Note: the PDK is modified. The flow below ran on IHP SG13G2 with a modified .lib file, in which the cells' delays, pin capacitances and power were randomly rescaled. The results are therefore not those of the original IHP SG13G2. The other PDK files (.lef, .gds, wire RC) are unchanged.

## config.mk

```make
export PLATFORM = ihp-sg13g2
export DESIGN_NAME = key_move_conditioner
export DESIGN_NICKNAME = d
export VERILOG_FILES = /design/src/rtl/maze_pkg.sv /design/src/rtl/key_debounce.sv /design/src/rtl/key_move_conditioner.sv
export SDC_FILE = /design/constraint.sdc
export NUM_CORES = 1
export LEC_CHECK = 0
export BUFFER_PORTS_ARGS = -buffer_cell sg13g2_buf_2
export CAP_MARGIN = 20
export CORE_MARGIN = 20
export CORE_UTILIZATION = 50
export CTS_CLUSTER_SIZE = 6
export DETAILED_ROUTE_END_ITERATION = 7
export HOLD_SLACK_MARGIN = 0.15
export LIB_FILES = /design/modified/sg13g2_stdcell_typ_1p20V_25C.lib
export PLACE_DENSITY = 0.69
export REMOVE_ABC_BUFFERS = 1
export SLEW_MARGIN = 0
export SYNTH_ARGS = -nofsm -noshare
export SYNTH_HDL_FRONTEND = slang
export SYNTH_SLANG_ARGS = --single-unit
```

## constraint.sdc

```tcl
create_clock -name clk -period 2.5 [get_ports clk]
set_clock_uncertainty 0.2 [all_clocks]
set_input_delay 0.25 -clock clk [delete_from_list [all_inputs] [get_ports clk]]
set_output_delay 0.25 -clock clk [all_outputs]
set_load 0.005 [all_outputs]
```

## src/rtl/maze_pkg.sv

```systemverilog
// Shared definitions for the maze front end: move direction encoding,
// push-button bit positions and the auto-repeat state type.
package maze_pkg;

    typedef enum logic [1:0] {
        LEFT  = 2'd0,
        RIGHT = 2'd1,
        UP    = 2'd2,
        DOWN  = 2'd3
    } dir_t;

    localparam int KEY_LEFT  = 3;
    localparam int KEY_RIGHT = 2;
    localparam int KEY_UP    = 1;
    localparam int KEY_DOWN  = 0;

    typedef enum logic [1:0] {
        RPT_IDLE   = 2'd0,
        RPT_DELAY  = 2'd1,
        RPT_REPEAT = 2'd2
    } rpt_state_t;

    // Picks the highest-priority direction in a mask indexed by dir_t;
    // left is bit 0, so the lowest set bit wins.
    function automatic dir_t highest_dir(input logic [3:0] mask);
        dir_t d;
        d = LEFT;
        if (mask[LEFT])       d = LEFT;
        else if (mask[RIGHT]) d = RIGHT;
        else if (mask[UP])    d = UP;
        else if (mask[DOWN])  d = DOWN;
        return d;
    endfunction

endpackage

```

## src/rtl/key_debounce.sv

```systemverilog
// One push-button channel: two-flop synchroniser, mismatch-run debouncer
// and a single-cycle press pulse when the debounced state goes pressed.
module key_debounce #(
    parameter int DEBOUNCE_CYCLES = 500000,
    parameter int CNT_W           = 25
) (
    input  logic clk,
    input  logic reset,
    input  logic key_n,
    output logic held,
    output logic press
);

    localparam logic [CNT_W-1:0] CNT_LAST = CNT_W'(DEBOUNCE_CYCLES - 1);

    logic             sync_a;
    logic             sync_b;
    logic             pressed;
    logic             stable;
    logic [CNT_W-1:0] count;

    // Bring the asynchronous button into the clock domain; reset to released.
    always_ff @(posedge clk) begin
        if (reset) begin
            sync_a <= 1'b1;
            sync_b <= 1'b1;
        end else begin
            sync_a <= key_n;
            sync_b <= sync_a;
        end
    end

    assign pressed = ~sync_b;

    // Flip the stable state only after an unbroken run of disagreeing samples.
    always_ff @(posedge clk) begin
        if (reset) begin
            stable <= 1'b0;
            count  <= '0;
            press  <= 1'b0;
        end else begin
            press <= 1'b0;
            if (pressed == stable) begin
                count <= '0;
            end else if (count == CNT_LAST) begin
                stable <= pressed;
                count  <= '0;
                press  <= pressed;
            end else begin
                count <= count + CNT_W'(1);
            end
        end
    end

    assign held = stable;

endmodule

```

## src/rtl/key_move_conditioner.sv

```systemverilog
// Turns four raw active-low buttons into one-at-a-time move tokens on a
// valid/ready handshake. Define AUTOREPEAT_EN to add typematic repeat of
// the most recently pressed direction.
module key_move_conditioner #(
    parameter int DEBOUNCE_CYCLES = 500000,
    parameter int REPEAT_DELAY    = 25000000,
    parameter int REPEAT_PERIOD   = 5000000,
    parameter int CNT_W           = 25
) (
    input  logic       clk,
    input  logic       reset,
    input  logic [3:0] key_n,
    output logic       move_valid,
    output logic [1:0] move_dir,
    input  logic       move_ready,
    output logic [3:0] held
);

    import maze_pkg::*;

    localparam int MAX_A   = (DEBOUNCE_CYCLES > REPEAT_DELAY) ? DEBOUNCE_CYCLES : REPEAT_DELAY;
    localparam int MAX_CNT = (MAX_A > REPEAT_PERIOD) ? MAX_A : REPEAT_PERIOD;

    if (MAX_CNT > (2 ** CNT_W)) begin : g_cnt_w_too_small
        $error("CNT_W too narrow for the configured cycle counts");
    end

    logic [3:0] press_key;
    logic [3:0] press_dir;
    logic [3:0] repeat_set;
    logic [3:0] pending;
    logic [3:0] clear_mask;
    logic       stall_q;
    dir_t       dir_q;
    dir_t       cur_dir;
    logic       transfer;

    for (genvar k = 0; k < 4; k++) begin : g_key
        key_debounce #(
            .DEBOUNCE_CYCLES(DEBOUNCE_CYCLES),
            .CNT_W          (CNT_W)
        ) u_debounce (
            .clk  (clk),
            .reset(reset),
            .key_n(key_n[k]),
            .held (held[k]),
            .press(press_key[k])
        );
    end

    // Reorder press pulses from button positions into direction positions.
    always_comb begin
        press_dir        = '0;
        press_dir[LEFT]  = press_key[KEY_LEFT];
        press_dir[RIGHT] = press_key[KEY_RIGHT];
        press_dir[UP]    = press_key[KEY_UP];
        press_dir[DOWN]  = press_key[KEY_DOWN];
    end

`ifdef AUTOREPEAT_EN
    localparam logic [CNT_W-1:0] DELAY_LAST  = CNT_W'(REPEAT_DELAY - 1);
    localparam logic [CNT_W-1:0] PERIOD_LAST = CNT_W'(REPEAT_PERIOD - 1);

    logic [3:0]       held_dir;
    rpt_state_t       state_q;
    rpt_state_t       state_d;
    dir_t             rep_dir_q;
    dir_t             rep_dir_d;
    logic [CNT_W-1:0] timer_q;
    logic [CNT_W-1:0] timer_d;

    // Debounced held state reordered into direction positions.
    always_comb begin
        held_dir        = '0;
        held_dir[LEFT]  = held[KEY_LEFT];
        held_dir[RIGHT] = held[KEY_RIGHT];
        held_dir[UP]    = held[KEY_UP];
        held_dir[DOWN]  = held[KEY_DOWN];
    end

    // Repeat FSM state, target direction and timer registers.
    always_ff @(posedge clk) begin
        if (reset) begin
            state_q   <= RPT_IDLE;
            rep_dir_q <= LEFT;
            timer_q   <= '0;
        end else begin
            state_q   <= state_d;
            rep_dir_q <= rep_dir_d;
            timer_q   <= timer_d;
        end
    end

    // Any fresh press retargets; otherwise time out delay/period or drop on release.
    always_comb begin
        state_d   = state_q;
        rep_dir_d = rep_dir_q;
        timer_d   = timer_q;
        if (|press_dir) begin
            state_d   = RPT_DELAY;
            rep_dir_d = highest_dir(press_dir);
            timer_d   = '0;
        end else begin
            case (state_q)
                RPT_DELAY: begin
                    if (!held_dir[rep_dir_q]) begin
                        state_d = RPT_IDLE;
                        timer_d = '0;
                    end else if (timer_q == DELAY_LAST) begin
                        state_d = RPT_REPEAT;
                        timer_d = '0;
                    end else begin
                        timer_d = timer_q + CNT_W'(1);
                    end
                end
                RPT_REPEAT: begin
                    if (!held_dir[rep_dir_q]) begin
                        state_d = RPT_IDLE;
                        timer_d = '0;
                    end else if (timer_q == PERIOD_LAST) begin
                        timer_d = '0;
                    end else begin
                        timer_d = timer_q + CNT_W'(1);
                    end
                end
                default: begin
                    state_d = RPT_IDLE;
                    timer_d = '0;
                end
            endcase
        end
    end

    // Raise a repeat request whenever the active timer expires on a held key.
    always_comb begin
        repeat_set = '0;
        if (!(|press_dir) && held_dir[rep_dir_q]) begin
            if ((state_q == RPT_DELAY && timer_q == DELAY_LAST) ||
                (state_q == RPT_REPEAT && timer_q == PERIOD_LAST)) begin
                repeat_set[rep_dir_q] = 1'b1;
            end
        end
    end
`else
    assign repeat_set = '0;
`endif

    assign move_valid = |pending;
    assign transfer   = move_valid & move_ready;

    // Present the locked direction while stalled, otherwise the best pending one.
    always_comb begin
        cur_dir = stall_q ? dir_q : highest_dir(pending);
    end

    assign move_dir = cur_dir;

    // Only the direction actually handed over is retired.
    always_comb begin
        clear_mask = '0;
        if (transfer) begin
            clear_mask[cur_dir] = 1'b1;
        end
    end

    // Saturating request bits (set beats clear) plus the stall lock.
    always_ff @(posedge clk) begin
        if (reset) begin
            pending <= '0;
            stall_q <= 1'b0;
            dir_q   <= LEFT;
        end else begin
            pending <= (pending & ~clear_mask) | press_dir | repeat_set;
            stall_q <= move_valid & ~move_ready;
            dir_q   <= cur_dir;
        end
    end

endmodule

```

## ihp-sg13g2_excerpts/config.mk

```make
# From ihp-sg13g2/config.mk (excerpt)
# A value set with ?= is a default, which the design's own settings replace.
export DONT_USE_CELLS += \
sg13g2_lgcp_1 \
sg13g2_sighold \
sg13g2_slgcp_1 \
sg13g2_dfrbp_2
export IO_PLACER_V ?= Metal2
export IO_PLACER_H ?= Metal3
export MIN_ROUTING_LAYER    ?= Metal2
export MAX_ROUTING_LAYER    ?= Metal5
```

## ihp-sg13g2_excerpts/tech.lef

```lef
# From ihp-sg13g2/lef/sg13g2_tech.lef (excerpt)
LAYER Metal2
  TYPE ROUTING ;
  DIRECTION VERTICAL ;
  PITCH 0.48 ;
  WIDTH 0.20 ;
END Metal2
LAYER Metal3
  TYPE ROUTING ;
  DIRECTION HORIZONTAL ;
  PITCH 0.42 ;
  WIDTH 0.20 ;
END Metal3
LAYER Metal4
  TYPE ROUTING ;
  DIRECTION VERTICAL ;
  PITCH 0.48 ;
  WIDTH 0.20 ;
END Metal4
LAYER Metal5
  TYPE ROUTING ;
  DIRECTION HORIZONTAL ;
  PITCH 0.42 ;
  WIDTH 0.20 ;
END Metal5
# From ihp-sg13g2/lef/sg13g2_stdcell.lef (excerpt)
SITE CoreSite
  CLASS CORE ;
  SIZE 0.48 BY 3.78 ;
END CoreSite
```

## ihp-sg13g2_excerpts/setRC.tcl

```tcl
# From ihp-sg13g2/setRC.tcl (excerpt)
# Resistance in kohm and capacitance in pF, per um of wire. Final timing uses extracted values instead.
set_layer_rc -layer Metal2 -resistance 2.53519E-03 -capacitance 1.69121E-04
set_layer_rc -layer Metal3 -resistance 1.54329E-03 -capacitance 1.82832E-04
set_layer_rc -layer Metal4 -resistance 6.31424E-04 -capacitance 1.66454E-04
set_layer_rc -layer Metal5 -resistance 6.84051E-04 -capacitance 8.57431E-05
set_wire_rc -signal -resistance 2.07259E-03 -capacitance 1.73072E-04
set_wire_rc -clock -resistance 2.48603E-03 -capacitance 1.44812E-04
```

## ihp-sg13g2_excerpts/modified/cells.lib

```liberty
/* modified .lib (not the original values) */
/* An excerpt, not the whole library; the values are the modified ones that the flow read. It holds,
   for a selection of cell families, the type with the most total area after synthesis (run 1). Some
   cells of the worst setup path after layout (run 1) are included. Delay tables are given for some
   arcs of that path, cut to the rows and columns near its slews and loads. Further tables are
   examples, with their first few index points only. Everything else is left out. */
/* /design/modified/sg13g2_stdcell_typ_1p20V_25C.lib (modified) */
library (sg13g2_stdcell_typ_1p20V_25C) {
  delay_model : table_lookup;
  capacitive_load_unit (1,pf);
  leakage_power_unit : "1pW";
  time_unit : "1ns";
  voltage_unit : "1V";
  input_threshold_pct_fall : 50;
  input_threshold_pct_rise : 50;
  nom_voltage : 1.2;
  output_threshold_pct_fall : 50;
  output_threshold_pct_rise : 50;
  slew_lower_threshold_pct_fall : 20;
  slew_lower_threshold_pct_rise : 20;
  slew_upper_threshold_pct_fall : 80;
  slew_upper_threshold_pct_rise : 80;
  power_lut_template (POWER_7x7ds1) {
    variable_1 : input_transition_time;
    variable_2 : total_output_net_capacitance;
  }
  lu_table_template (TIMING_DELAY_7x7ds1) {
    variable_1 : input_net_transition;
    variable_2 : total_output_net_capacitance;
  }
  power_lut_template (passive_POWER_7x1ds1) {
    variable_1 : input_transition_time;
  }
  cell (sg13g2_a21oi_1) {
    area : 9.072;
    cell_leakage_power : 156.833;
    pin (Y) {
      direction : "output";
      function : "!((A1*A2)+B1)";
      max_capacitance : 0.3;
      timing () {
        related_pin : "A1";
        timing_sense : negative_unate;
        timing_type : combinational;
        cell_rise (TIMING_DELAY_7x7ds1) {
          index_1 ("0.0186, 0.0966");
          index_2 ("0.001, 0.0234, 0.039");
          values ( \
            "0.0436265, 0.166194, 0.249924", \
            "0.0675625, 0.196381, 0.280506" \
          );
        }
      }
    }
    pin (A1) {
      direction : "input";
      capacitance : 0.0030742;
    }
    pin (A2) {
      direction : "input";
      capacitance : 0.00311048;
    }
    pin (B1) {
      direction : "input";
      capacitance : 0.00293586;
    }
  }
  cell (sg13g2_and4_1) {
    area : 14.5152;
    cell_leakage_power : 135.199;
    pin (X) {
      direction : "output";
      function : "(A*B*C*D)";
      max_capacitance : 0.3;
      timing () {
        related_pin : "A";
        timing_sense : positive_unate;
        timing_type : combinational;
        cell_rise (TIMING_DELAY_7x7ds1) {
          index_1 ("0.0186, 0.0966, 0.174");
          index_2 ("0.001, 0.0234");
          values ( \
            "0.113783, 0.19665", \
            "0.14386, 0.227413", \
            "0.168425, 0.252895" \
          );
        }
      }
    }
    pin (A) {
      direction : "input";
      capacitance : 0.00246456;
    }
    pin (B) {
      direction : "input";
      capacitance : 0.00259562;
    }
    pin (C) {
      direction : "input";
      capacitance : 0.00259084;
    }
    pin (D) {
      direction : "input";
      capacitance : 0.00259912;
    }
  }
  cell (sg13g2_buf_1) {
    area : 7.2576;
    pin (X) {
      direction : "output";
      function : "A";
      max_capacitance : 0.3;
      timing () {
        related_pin : "A";
        timing_sense : positive_unate;
        timing_type : combinational;
        cell_rise (TIMING_DELAY_7x7ds1) {
          index_1 ("0.174, 0.3294");
          index_2 ("0.039, 0.0648, 0.108");
          values ( \
            "0.229347, 0.306319, 0.434904", \
            "0.263419, 0.340043, 0.468477" \
          );
        }
      }
    }
    pin (A) {
      direction : "input";
      capacitance : 0.00199178;
    }
  }
  cell (sg13g2_buf_2) {
    area : 9.072;
    cell_leakage_power : 217.854;
    pin (X) {
      direction : "output";
      function : "A";
      max_capacitance : 0.6;
    }
    pin (A) {
      direction : "input";
      capacitance : 0.00230495;
    }
  }
  cell (sg13g2_dfrbpq_1) {
    area : 48.9888;
    cell_leakage_power : 393.097;
    pin (Q) {
      direction : "output";
      function : "IQ";
      max_capacitance : 0.3;
      timing () {
        related_pin : "CLK";
        timing_sense : non_unate;
        timing_type : rising_edge;
        cell_fall (TIMING_DELAY_7x7ds1) {
          index_1 ("0.0186, 0.0966");
          index_2 ("0.001, 0.0234, 0.039");
          values ( \
            "0.220628, 0.299039, 0.348535", \
            "0.274408, 0.353, 0.402692" \
          );
        }
      }
    }
    pin (CLK) {
      direction : "input";
      capacitance : 0.0026035;
      internal_power () {
        rise_power (passive_POWER_7x1ds1) {
          index_1 ("0.0186, 0.0966");
          values ( \
            "0.0109363, 0.0105539" \
          );
        }
      }
    }
    pin (D) {
      direction : "input";
      capacitance : 0.00133444;
    }
    pin (RESET_B) {
      direction : "input";
      capacitance : 0.00478146;
    }
    ff (IQ,IQN) {
      clear : "RESET_B'";
      clocked_on : "CLK";
      next_state : "D";
    }
  }
  cell (sg13g2_inv_1) {
    area : 5.4432;
    cell_leakage_power : 51.0326;
    pin (Y) {
      direction : "output";
      function : "!(A)";
      max_capacitance : 0.3;
      timing () {
        related_pin : "A";
        timing_sense : negative_unate;
        timing_type : combinational;
        cell_rise (TIMING_DELAY_7x7ds1) {
          index_1 ("0.0186, 0.0966");
          index_2 ("0.001, 0.0234, 0.039");
          values ( \
            "0.0250889, 0.103574, 0.156327", \
            "0.0485967, 0.155402, 0.210257" \
          );
        }
      }
    }
    pin (A) {
      direction : "input";
      capacitance : 0.00275275;
    }
  }
  cell (sg13g2_mux2_1) {
    area : 18.144;
    cell_leakage_power : 266.046;
    pin (X) {
      direction : "output";
      function : "(!S*A0)+(S*A1)";
      max_capacitance : 0.3;
      timing () {
        related_pin : "A0";
        timing_sense : positive_unate;
        timing_type : combinational;
        cell_rise (TIMING_DELAY_7x7ds1) {
          index_1 ("0.0186, 0.0966");
          index_2 ("0.001, 0.0234");
          values ( \
            "0.0660981, 0.125182", \
            "0.0958103, 0.155173" \
          );
        }
      }
    }
    pin (A0) {
      direction : "input";
      capacitance : 0.00369813;
    }
    pin (A1) {
      direction : "input";
      capacitance : 0.00383653;
    }
    pin (S) {
      direction : "input";
      capacitance : 0.00671691;
    }
  }
  cell (sg13g2_nand4_1) {
    area : 10.8864;
    cell_leakage_power : 83.3303;
    pin (Y) {
      direction : "output";
      function : "!(A*B*C*D)";
      max_capacitance : 0.3;
      timing () {
        related_pin : "D";
        timing_sense : negative_unate;
        timing_type : combinational;
        cell_fall (TIMING_DELAY_7x7ds1) {
          index_1 ("0.174, 0.3294");
          index_2 ("0.001, 0.0234");
          values ( \
            "0.17204, 0.426273", \
            "0.207386, 0.48146" \
          );
        }
      }
    }
    pin (A) {
      direction : "input";
      capacitance : 0.00264135;
    }
    pin (B) {
      direction : "input";
      capacitance : 0.00276951;
    }
    pin (C) {
      direction : "input";
      capacitance : 0.00278674;
    }
    pin (D) {
      direction : "input";
      capacitance : 0.00275939;
    }
  }
  cell (sg13g2_nor2_1) {
    area : 7.2576;
    cell_leakage_power : 135.995;
    pin (Y) {
      direction : "output";
      function : "!(A+B)";
      max_capacitance : 0.3;
      internal_power () {
        related_pin : "B";
        rise_power (POWER_7x7ds1) {
          index_1 ("0.0186, 0.0966, 0.174");
          index_2 ("0.001, 0.0234");
          values ( \
            "0.0015888, 0.00188597", \
            "0.00152947, 0.00170581", \
            "0.00163907, 0.00169008" \
          );
        }
      }
    }
    pin (A) {
      direction : "input";
      capacitance : 0.00392248;
    }
    pin (B) {
      direction : "input";
      capacitance : 0.00376559;
    }
  }
  cell (sg13g2_nor4_1) {
    area : 10.8864;
    pin (Y) {
      direction : "output";
      function : "!(A+B+C+D)";
      max_capacitance : 0.3;
      timing () {
        related_pin : "A";
        timing_sense : negative_unate;
        timing_type : combinational;
        cell_rise (TIMING_DELAY_7x7ds1) {
          index_1 ("0.0186, 0.0966, 0.174");
          index_2 ("0.001, 0.0234");
          values ( \
            "0.166853, 0.550947", \
            "0.203272, 0.588489", \
            "0.227537, 0.616294" \
          );
        }
      }
    }
    pin (A) {
      direction : "input";
      capacitance : 0.00385291;
    }
    pin (B) {
      direction : "input";
      capacitance : 0.00387387;
    }
    pin (C) {
      direction : "input";
      capacitance : 0.00383431;
    }
    pin (D) {
      direction : "input";
      capacitance : 0.00365404;
    }
  }
  cell (sg13g2_nor4_2) {
    area : 21.7728;
    pin (Y) {
      direction : "output";
      function : "!(A+B+C+D)";
      max_capacitance : 0.6;
      timing () {
        related_pin : "B";
        timing_sense : negative_unate;
        timing_type : combinational;
        cell_rise (TIMING_DELAY_7x7ds1) {
          index_1 ("0.0966, 0.174, 0.3294");
          index_2 ("0.001, 0.0468, 0.078");
          values ( \
            "0.189752, 0.587388, 0.853619", \
            "0.213529, 0.617964, 0.884759", \
            "0.24629, 0.675946, 0.944176" \
          );
        }
      }
    }
    pin (A) {
      direction : "input";
      capacitance : 0.00742896;
    }
    pin (B) {
      direction : "input";
      capacitance : 0.00737514;
    }
    pin (C) {
      direction : "input";
      capacitance : 0.00731696;
    }
    pin (D) {
      direction : "input";
      capacitance : 0.00713882;
    }
  }
  cell (sg13g2_o21ai_1) {
    area : 9.072;
    cell_leakage_power : 121.574;
    pin (Y) {
      direction : "output";
      function : "!((A1+A2)*B1)";
      max_capacitance : 0.3;
      timing () {
        related_pin : "A1";
        timing_sense : negative_unate;
        timing_type : combinational;
        cell_rise (TIMING_DELAY_7x7ds1) {
          index_1 ("0.0186, 0.0966");
          index_2 ("0.001, 0.0234");
          values ( \
            "0.104941, 0.351094", \
            "0.149697, 0.40197" \
          );
        }
      }
    }
    pin (A1) {
      direction : "input";
      capacitance : 0.00411329;
    }
    pin (A2) {
      direction : "input";
      capacitance : 0.00407553;
    }
    pin (B1) {
      direction : "input";
      capacitance : 0.00391575;
    }
  }
  cell (sg13g2_or3_1) {
    area : 12.7008;
    cell_leakage_power : 98.7576;
    pin (X) {
      direction : "output";
      function : "(A+B+C)";
      max_capacitance : 0.3;
      timing () {
        related_pin : "C";
        timing_sense : positive_unate;
        timing_type : combinational;
        cell_rise (TIMING_DELAY_7x7ds1) {
          index_1 ("0.174, 0.3294");
          index_2 ("0.001, 0.0234, 0.039");
          values ( \
            "0.165051, 0.262584, 0.325039", \
            "0.210898, 0.31344, 0.375015" \
          );
        }
      }
    }
    pin (A) {
      direction : "input";
      capacitance : 0.00280177;
    }
    pin (B) {
      direction : "input";
      capacitance : 0.00272984;
    }
    pin (C) {
      direction : "input";
      capacitance : 0.00259533;
    }
  }
  cell (sg13g2_tiehi) {
    area : 7.2576;
    cell_leakage_power : 98.1317;
    pin (L_HI) {
      direction : "output";
      function : "1";
    }
  }
  cell (sg13g2_xor2_1) {
    area : 14.5152;
    cell_leakage_power : 151.55;
    pin (X) {
      direction : "output";
      function : "(A^B)";
      max_capacitance : 0.3;
      timing () {
        related_pin : "A";
        timing_sense : non_unate;
        timing_type : combinational;
        cell_rise (TIMING_DELAY_7x7ds1) {
          index_1 ("0.0186, 0.0966");
          index_2 ("0.001, 0.0234");
          values ( \
            "0.0581389, 0.18876", \
            "0.0864662, 0.221529" \
          );
        }
      }
      internal_power () {
        related_pin : "B";
        rise_power (POWER_7x7ds1) {
          index_1 ("0.0186, 0.0966, 0.174");
          index_2 ("0.001, 0.0234, 0.039");
          values ( \
            "0.00838635, 0.0078922, 0.00763673", \
            "0.00756391, 0.0074984, 0.00733334", \
            "0.00738022, 0.00740522, 0.00728408" \
          );
        }
      }
    }
    pin (A) {
      direction : "input";
      capacitance : 0.00551546;
    }
    pin (B) {
      direction : "input";
      capacitance : 0.00493019;
    }
  }
}
```

# results with the modified .lib
# Use of the excerpt's cells after synthesis (run 1)
# synth_cell_usage
cell_type	n	total_area_um2
dfrbpq_1	123	6025.6
xor2_1	63	914.5
nor2_1	120	870.9
nand4_1	36	391.9
nor4_1	27	293.9
buf_2	19	172.4
buf_1	21	152.4
and4_1	10	145.2
nor4_2	6	130.6
inv_1	21	114.3
or3_1	6	76.2
mux2_1	2	36.3
o21ai_1	4	36.3
a21oi_1	3	27.2
tiehi	1	7.3
types not in the excerpt (15)	159	1676.5
all cells	621	11071.5

# Worst setup path after layout (run 1), arc by arc
# With extracted wires. A load is pins plus wire; the timer also models wire resistance, so a delay can differ from the table's value at that load.
# layout_launch
path_kind	flip-flop to flip-flop
launch_clock_arrival_ns	0.3722
# layout_arcs
cell_type	pins	edge_in_out	input_wire_delay_ns	in_slew_ns	fanout	load_cap_pF	cell_delay_ns
dfrbpq_1	CLK to Q	rise to fall	0.0000	0.0250	4	0.0214	0.2962
nor4_1	A to Y	fall to rise	0.0002	0.1046	1	0.0039	0.2563
nand4_1	D to Y	rise to fall	0.0000	0.1960	1	0.0083	0.2611
nor4_2	B to Y	fall to rise	0.0001	0.1892	4	0.0196	0.3815
or3_1	C to X	rise to rise	0.0004	0.3198	6	0.0287	0.3310
buf_1	A to X	rise to rise	0.0005	0.1769	8	0.0435	0.2429
nor2_1	A to Y	rise to fall	0.0007	0.1955	1	0.0024	0.1086
# layout_path_end
arrival_ns	2.2515
t_required_ns	2.4840
path_slack_ns	0.2325

# results with the modified .lib
==> results of run 1 <==
routing by layer:
| layer | up-vias | wire [um] | global-route usage |
|---|---|---|---|
| Metal1 | 2393 | - | - |
| Metal2 | 1836 | 8640 | 0.155 |
| Metal3 | 40 | 6040 | 0.0868 |
| Metal4 | 3 | 175 | 0 |
| Metal5 | - | 33 | 0 |
state kept, by name, summed over array words and instances, names as in the netlist:
name / count
dir_q: 2
pending: 4
stall_q: 1
g_key.u_debounce.press: 4
g_key.u_debounce.held: 4
g_key.u_debounce.sync_a: 4
g_key.u_debounce.count: 100
g_key.u_debounce.sync_b: 4
worst max-delay path, delay by kind of cell, from the launching register on:
family / cells / cell delay (ns)
buffers and inverters: 1 / 0.24
flip-flops: 1 / 0.30
AND/OR/NAND/NOR: 5 / 1.34
cells in the mapped netlist:
cell and number:
nand2_1 36, and3_1 5, nand3_1 28, and4_1 10, buf_8 3, mux2_1 2
nand4_1 36, o21ai_1 4, or2_1 8, and2_1 12, nor2_2 2, xnor2_1 37
nor4_2 6, xor2_1 63, or3_1 6, a21o_1 1, nor3_2 1, buf_2 19
buf_1 21, inv_1 21, tiehi 1, a21oi_1 3, nor2_1 120, nor2b_1 2
nand2b_1 3, buf_4 3, or4_1 1, nor3_1 17, dfrbpq_1 123, nor4_1 27
metrics by stage:
step / worst slack [ns] / total power [uW] / utilization
after floorplan: 0.319 / 2690 / -
after global placement: 0.238 / 2700 / 0.556
after detailed placement: 0.220 / 2700 / 0.556
after CTS: 0.199 / 4850 / 0.634
after global routing: 0.0456 / 4950 / 0.634
final: 0.233 / 4820 / 0.634
worst max-delay path by stage:
| stage | startpoint | slack (ns) | end | cells after the start |
|---|---|---|---|---|
| 4_1_cts | g_key[0].u_debounce.count[6] | 0.20 | g_key[0].u_debounce.count[15] | 6 |
| 3_3_place_gp | g_key[0].u_debounce.count[6] | 0.24 | g_key[0].u_debounce.count[18] | 6 |
| 2_1_floorplan | g_key[0].u_debounce.count[20] | 0.32 | g_key[0].u_debounce.count[10] | 5 |
| 3_5_place_dp | g_key[0].u_debounce.count[6] | 0.22 | g_key[0].u_debounce.count[17] | 6 |
| 6_report | g_key[0].u_debounce.count[6] | 0.23 | g_key[0].u_debounce.count[15] | 6 |
| 5_1_grt | g_key[0].u_debounce.count[6] | 0.05 | g_key[0].u_debounce.count[18] | 6 |
logic make-up after synthesis:
| family | Yosys count | share of synthesized area |
|---|---|---|
| simple gates | 320 | 0.264 |
| flops | 123 | 0.544 |
| xor+xnor | 100 | 0.131 |
| buf+inv | 67 | 0.0500 |
| compound gates | 8 | 0.00688 |
| mux | 2 | 0.00328 |
| other cells | 1 | 0.000656 |
power breakdown:
part	internal (uW)	switching, uW	total [uW]
Sequential	2640	3.45	2640
Combinational	13.2	37.4	50.7
Clock	1440	683	2130
layout make-up:
type | count | area (sq um)
Clock buffer | 49 | 1500
Clock inverter | 5 | 27.2
Fill cell | 1036 | 7790
Inverter | 21 | 114
Multi-Input combinational cell | 430 | 4490
Sequential cell | 123 | 6030
Tie cell | 123 | 893
Timing Repair Buffer | 45 | 466
repair_timing:
item                      in CTS  in global routing
hold buffers                   8                  0
hold endpoints to repair      12                  0
gates resized for setup        0                  0
==> results.cfg, run 1 <==
[status]
status = finished with violations
violations = fanout limit

[flow_run]
cap_violations = 0

[finish]
final_cell_mix = 123 x dfrbpq_1, 123 x tiehi, 120 x nor2_1
num-nets-final = 800
area_delta_synth_final_pct = 22.1
antenna_cells = 0
drive_gt1_frac = 0.0955
stdcell_area_sq_um = 13500
final_cells = 796

[floorplanning]
die_h_um = 189
ioPinCount = 14
core_area_sq_um = 21300
die_x_um = 189
row_count = 38
taps = 0
die_area_sq_um = 35600
initial_core_util = 0.520

[worst_setup_path]
crit_fanout = 8
rrSetupSlack_ns = 0.23
arrival_ns = 2.25
max_stage_delay_ns = 0.38
crit_path_start_kind = flop
slowest_stage = nor4_2
crit_chain = nor4_1 > nand4_1 > nor4_2 > or3_1 > buf_1 > nor2_1
cp.required_ns = 2.48
r2r-end = g_key[0].u_debounce.count[15]
end_kind = flop
crit_type = flop to flop
rr_worst_depth = 6
r2r_start = g_key[0].u_debounce.count[6]

[global_routing]
grt_use_total = 0.0584
grt_pass1_wl_um = 25200
antenna_found_initial = 0
grt_pass1_vias = 4331
grt_overflow = 0
grt_max_degree = 17

[logic_synthesis]
synth.avg_cell_area_sq_um = 17.8
seq_area_frac_synth = 0.544
synth-seq-cells = 123
synth_cells = 621
ys_warn_count = 1
synth_top_area_cell = dfrbpq_1
synthDominantCellAreaShare = 0.544
synth_area_leaders = dfrbpq_1 54%, xor2_1 8.3%, nor2_1 7.9%
syn_area_sq_um = 11100
synth_cell_type_count = 30

[min_path]
min_path_type = flop to flop
min_path_cells = 1
min_to = g_key[2].u_debounce.sync_b
hold_path_startpoint = g_key[2].u_debounce.sync_a

[pwr]
ir_worst_vdd_mv = 5.58
p_leak_uw = 0.856
p_per_area_nw_per_um2 = 356

[timing]
fin_crit_ns = 2.27
min_period_over_period = 0.907
setup_violations = 0
drv_fanout = 1
fmax_mhz = 441
hold_ws_ns = 0.215
max-slew-margin-rel = 0.818
setup-tns-final_ns = 0
tightest_slew_ns = 0.456
slew_violations = 0
rsz0062_at_grt = no
hold_viol = 0

[placement]
dpl_cell_area_sq_um = 11900
hpwl_um = 10500
dpl.cell_count = 734
portBuffers = 13
gp_congestion = 0.471

[clocking]
post-cts-setup-buffers = 0
clkLatencyLatePin_ns = 0.37
clk_pin_slew_ns = 0.02
cts_tree = built
ctsLongestPathBuffers = 3
clock_tree.htree_level_count = 5
numCtsBuffers = 49
cts-root-buf = buf_8
cts_sinks = 123

[drt]
via_per_inst = 5.37
dr.first_iter.drc_count = 202
drt_wl_total_um = 14900
drt-pass1-iter-count = 4
drc_errors = 0
dr_total_vias = 4272
wl_per_cell_um = 18.7
drtAntennaViolNets = 0
Note: power is estimated with default switching activity, not from simulation.
==> run 2: changes to the inputs <==
--- a/config.mk
+++ b/config.mk
@@ -8,12 +8,11 @@
 export BUFFER_PORTS_ARGS = -buffer_cell sg13g2_buf_2
 export CAP_MARGIN = 20
 export CORE_MARGIN = 20
-export CORE_UTILIZATION = 50
+export CORE_UTILIZATION = 40
 export CTS_CLUSTER_SIZE = 6
 export DETAILED_ROUTE_END_ITERATION = 7
 export HOLD_SLACK_MARGIN = 0.15
 export LIB_FILES = /design/modified/sg13g2_stdcell_typ_1p20V_25C.lib
-export PLACE_DENSITY = 0.69
 export REMOVE_ABC_BUFFERS = 1
 export SLEW_MARGIN = 0
 export SYNTH_ARGS = -nofsm -noshare
# results with the modified .lib
==> results.cfg, run 2 (synthesis gave the netlist of run 1 again) <==
[worst_setup_path]
startpoint = g_key[2].u_debounce.count[15]
r2r_start = g_key[2].u_debounce.count[15]
crit_chain = nand2_1 > or3_1 > nor4_2 > or3_1 > buf_1 > nor2_1
arrival_ns = 2.19
crit_top_cell = or3_1
cp.required_ns = 2.49
crit_type = flop to flop
crit_path_end = g_key[2].u_debounce.count[1]
end_kind = flop
slowest_stage = or3_1
max_stage_delay_ns = 0.39
crit_path_start_kind = flop
crit_fanout = 8
r2r-end = g_key[2].u_debounce.count[1]
rrSetupSlack_ns = 0.29
rr_worst_depth = 6

[placement]
hpwl_um = 11000
gp_congestion = 0.462
place_ws_ns = 0.298
portBuffers = 13
dpl.cell_count = 736

[drt]
drc_errors = 0
drt_wl_total_um = 15100
dr.first_iter.drc_count = 156
drt-pass1-iter-count = 4
drtAntennaViolNets = 0
dr_total_vias = 4213
via_per_inst = 5.29
wl_per_cell_um = 18.9

[timing]
setup_slack_ns = 0.294
min_period_over_period = 0.882
tightest_slew_ns = 0.455
setup_violations = 0
fmax_mhz = 453
slew_violations = 0
max-slew-margin-rel = 0.819
fin_crit_ns = 2.21
hold_viol = 0
setup-tns-final_ns = 0
drv_fanout = 1
rsz0062_at_grt = no

[global_routing]
antenna_found_initial = 0
grt_pass1_vias = 4332
grt_overflow = 0
grt_use_total = 0.0504
grt_pass1_wl_um = 25300
grt_max_degree = 17

[clocking]
cts_tree = built
clk_pin_slew_ns = 0.02
ctsLongestPathBuffers = 3
numCtsBuffers = 49
clock_tree.htree_level_count = 5
cts-root-buf = buf_8
clkLatencyLatePin_ns = 0.38
cts_sinks = 123
post-cts-setup-buffers = 0

[pwr]
power.total_uw = 4820
p_per_area_nw_per_um2 = 358
p_leak_uw = 1.45
ir_worst_vdd_mv = 4.82

[floorplanning]
core_area_sq_um = 27000
row_count = 43
taps = 0
ioPinCount = 14
initial_core_util = 0.410
die_x_um = 206
die_area_sq_um = 42600
die_h_um = 206

[status]
status = finished with violations
violations = fanout limit

[min_path]
min_path_type = flop to flop

[finish]
final_cells = 796
largest_register = g_key.u_debounce.count
largest_reg_flops = 100
final_cell_mix = 123 x dfrbpq_1, 123 x tiehi, 120 x nor2_1
antenna_cells = 0
drive_gt1_frac = 0.0942
fin_util = 0.499
area_delta_synth_final_pct = 21.6
num-nets-final = 800

[flow_run]
cap_violations = 0
==> run 2: changes by cell type in the layout (fill, tap and decap cells not counted) <==
cell,before,now
buf_2,15,17
buf_4,1,0
buf_8,35,33
buf_1,19,22
dlygate4sd3_1,8,6
==> run 2: where the power goes <==
group | switching [uW] | internal [uW]
logic | 37.4 | 11.2
clock network | 686 | 1440
registers | 3.42 | 2640
==> run 2: cell type report <==
| type | count | area (sq um) |
|---|---|---|
| multi-input cells | 430 | 4490 |
| repair buffers | 45 | 412 |
| clock inverters | 5 | 27.2 |
| inverters | 21 | 114 |
| flip-flops and latches | 123 | 6030 |
| tie cells | 123 | 893 |
| clock buffers | 49 | 1500 |
| fillers | 1497 | 13500 |
==> run 2: per-stage QoR <==
stage                     area (sq um)  hold WS, ns
after floorplan                  11500        0.116
after global placement           11800        0.199
after detailed placement         11800        0.200
after CTS                        13500        0.214
after global routing             13500        0.219
final                            13500        0.209
==> run 2: metal layers <==
metal,part of all wire,GRT usage,wire length (um)
Metal5,0,0,0
Metal4,0.0057,0,86
Metal3,0.41,0.0761,6170
Metal2,0.59,0.132,8820
==> run 2: how the worst min path moves through the flow <==
stage	startpoint	to	slack, ns	depth (start not counted)
finish	g_key[2].u_debounce.sync_a	g_key[2].u_debounce.sync_b	0.21	1
global route	g_key[1].u_debounce.sync_a	g_key[1].u_debounce.sync_b	0.22	1
CTS	g_key[2].u_debounce.sync_a	g_key[2].u_debounce.sync_b	0.21	1
detailed placement	g_key[2].u_debounce.sync_a	g_key[2].u_debounce.sync_b	0.20	1
global placement	g_key[2].u_debounce.sync_a	g_key[2].u_debounce.sync_b	0.20	1
floorplan	reset	g_key[2].u_debounce.held	0.12	1
==> run 2: what timing repair did <==
action	in CTS	in global routing
resized for setup	0	0
hold buffers	6	0
endpoints found under the hold margin	14	0
==> run 2: critical path, delay by kind of cell (launching register included) <==
| kind | cells | cell delay (ns) |
|---|---|---|
| buffers and inverters | 1 | 0.23 |
| DFF | 1 | 0.30 |
| and+or+nand+nor | 5 | 1.29 |
==> run 3: changes to the inputs <==
--- a/config.mk
+++ b/config.mk
@@ -7,6 +7,7 @@
 export LEC_CHECK = 0
 export BUFFER_PORTS_ARGS = -buffer_cell sg13g2_buf_2
 export CAP_MARGIN = 20
+export CORE_ASPECT_RATIO = 0.6
 export CORE_MARGIN = 20
 export CORE_UTILIZATION = 40
 export CTS_CLUSTER_SIZE = 6
# results with the modified .lib
==> results.cfg, run 3 (synthesis gave the netlist of run 1 again) <==
[status]
status = finished with violations
violations = fanout limit

[worst_setup_path]
crit_top_cell = buf_1
worst-path-stages = 7
path_buf_inv = 2
crit_type = flop to flop
arrival_ns = 2.23
crit_family = simple AND/OR/NAND/NOR gates
end_kind = flop
rrSetupSlack_ns = 0.26
max_stage_delay_ns = 0.31
r2r-end = g_key[1].u_debounce.count[14]
slowest_stage = dfrbpq_1
crit_fanout = 7
rr_worst_depth = 7
r2r_start = g_key[1].u_debounce.count[6]
crit_chain = nor4_1 > nand4_1 > nor3_2 > or3_1 > buf_1 > buf_1 > nor2_1
crit_path_start_kind = flop
cp.required_ns = 2.48

[timing]
drv_fanout = 1
fin_crit_ns = 2.24
tightest_slew_ns = 0.413
slew_violations = 0
min_period_over_period = 0.898
setup-tns-final_ns = 0
setup_violations = 0
max-slew-margin-rel = 0.835
hold_viol = 0
fmax_mhz = 446
rsz0062_at_grt = no

[global_routing]
grt_pass1_vias = 4570
grt_use_total = 0.0507
grt_max_degree = 17
grt_overflow = 0
antenna_found_initial = 0
grt_pass1_wl_um = 26500

[finish]
antenna_cells = 0
area_delta_synth_final_pct = 22.3
stdcell_area_sq_um = 13500
largest_register = g_key.u_debounce.count
drive_gt1_frac = 0.100
largest_reg_flops = 100
final_cell_mix = 123 x dfrbpq_1, 123 x tiehi, 120 x nor2_1
num-nets-final = 803
final_cells = 799

[floorplanning]
ioPinCount = 14
die_h_um = 169
core_area_sq_um = 26800
die_area_sq_um = 43000
initial_core_util = 0.414
die_x_um = 255
row_count = 33
taps = 0

[drt]
wl_metal2_um = 8320
dr.first_iter.drc_count = 189
metal4WireLength_um = 241
via_per_inst = 5.32
drt-pass1-iter-count = 5
wl_metal3_um = 6950
top_layer_used = Metal4
drt_wl_total_um = 15500
drtAntennaViolNets = 0
wl_per_cell_um = 19.4
drc_errors = 0
dr_total_vias = 4250

[clocking]
cts-root-buf = buf_8
ctsLongestPathBuffers = 3
clkLatencyLatePin_ns = 0.37
cts_sinks = 123
cts_tree = built
clk_pin_slew_ns = 0.02
clock_tree.htree_level_count = 5
post-cts-setup-buffers = 0
numCtsBuffers = 49

[min_path]
hold_path_startpoint = g_key[1].u_debounce.sync_a
min_path_cells = 1
min_to = g_key[1].u_debounce.sync_b
min_path_type = flop to flop

[placement]
portBuffers = 13
hpwl_um = 11400
gp_congestion = 0.465
dpl_cell_area_sq_um = 11900
dpl.cell_count = 739

[pwr]
clkPwrFrac = 0.440
internal-power_uw = 4090
p_sw_uw = 714
p_per_area_nw_per_um2 = 355
p_leak_uw = 1.40
p_sw_frac = 0.148
power.share.combinational = 0.011
pwr-share-seq = 0.549
ir_worst_vdd_mv = 2.38

[flow_run]
cap_violations = 0
[run 3: changes by cell type in the layout (fill, tap and decap cells not counted), sizes merged]
cell | previous run | this run
buf | 88 | 91
[run 3: timing repair]
action | 4_1_cts | 5_1_grt
hold buffers | 6 | 0
gates resized for setup | 0 | 1
setup endpoints to repair | 0 | 2
endpoints found under the hold margin | 19 | 0
[run 3: power groups by stage]
stage	Combinational (uW)	Clock [uW]	Sequential [uW]
final	50.5	2120	2640
after floorplan	27.9	0	2660
after global routing	59.5	2250	2640
after detailed placement	43.1	0	2660
after global placement	42.3	0	2660
after CTS	48.0	2160	2640
[run 3: worst max-delay path by stage]
| stage | from | end |
|---|---|---|
| final | g_key[1].u_debounce.count[6] | g_key[1].u_debounce.count[14] |
| after global routing | g_key[0].u_debounce.count[6] | g_key[0].u_debounce.count[17] |
| after CTS | g_key[1].u_debounce.count[6] | g_key[1].u_debounce.count[14] |
| after detailed placement | g_key[1].u_debounce.count[6] | g_key[1].u_debounce.count[14] |
| after global placement | g_key[0].u_debounce.count[6] | g_key[0].u_debounce.count[18] |
| after floorplan | g_key[0].u_debounce.count[20] | g_key[0].u_debounce.count[10] |
[run 3: metal layers]
layer	track usage	up-vias
Metal5	0	-
Metal4	0.00102	0
Metal2	0.124	1818
Metal1	-	2394
Metal3	0.0828	38
[run 3: layout make-up]
cell class	instances	area, sq um
Timing Repair Buffer	48	481
Inverter	21	114
Tie cell	123	893
Multi-Input combinational cell	430	4490
Fill cell	1521	13200
Clock inverter	5	27.2
Clock buffer	49	1500
Sequential cell	123	6030
[run 3: per-stage QoR]
stage               setup slack [ns]   util  hold WS, ns  power, uW
floorplan                      0.319      -        0.116       2690
global placement               0.341  0.445        0.195       2700
detailed placement             0.155  0.445        0.198       2700
CTS                            0.139  0.506        0.211       4840
global route                  0.0901  0.506        0.217       4950
finish                         0.255  0.506        0.209       4810
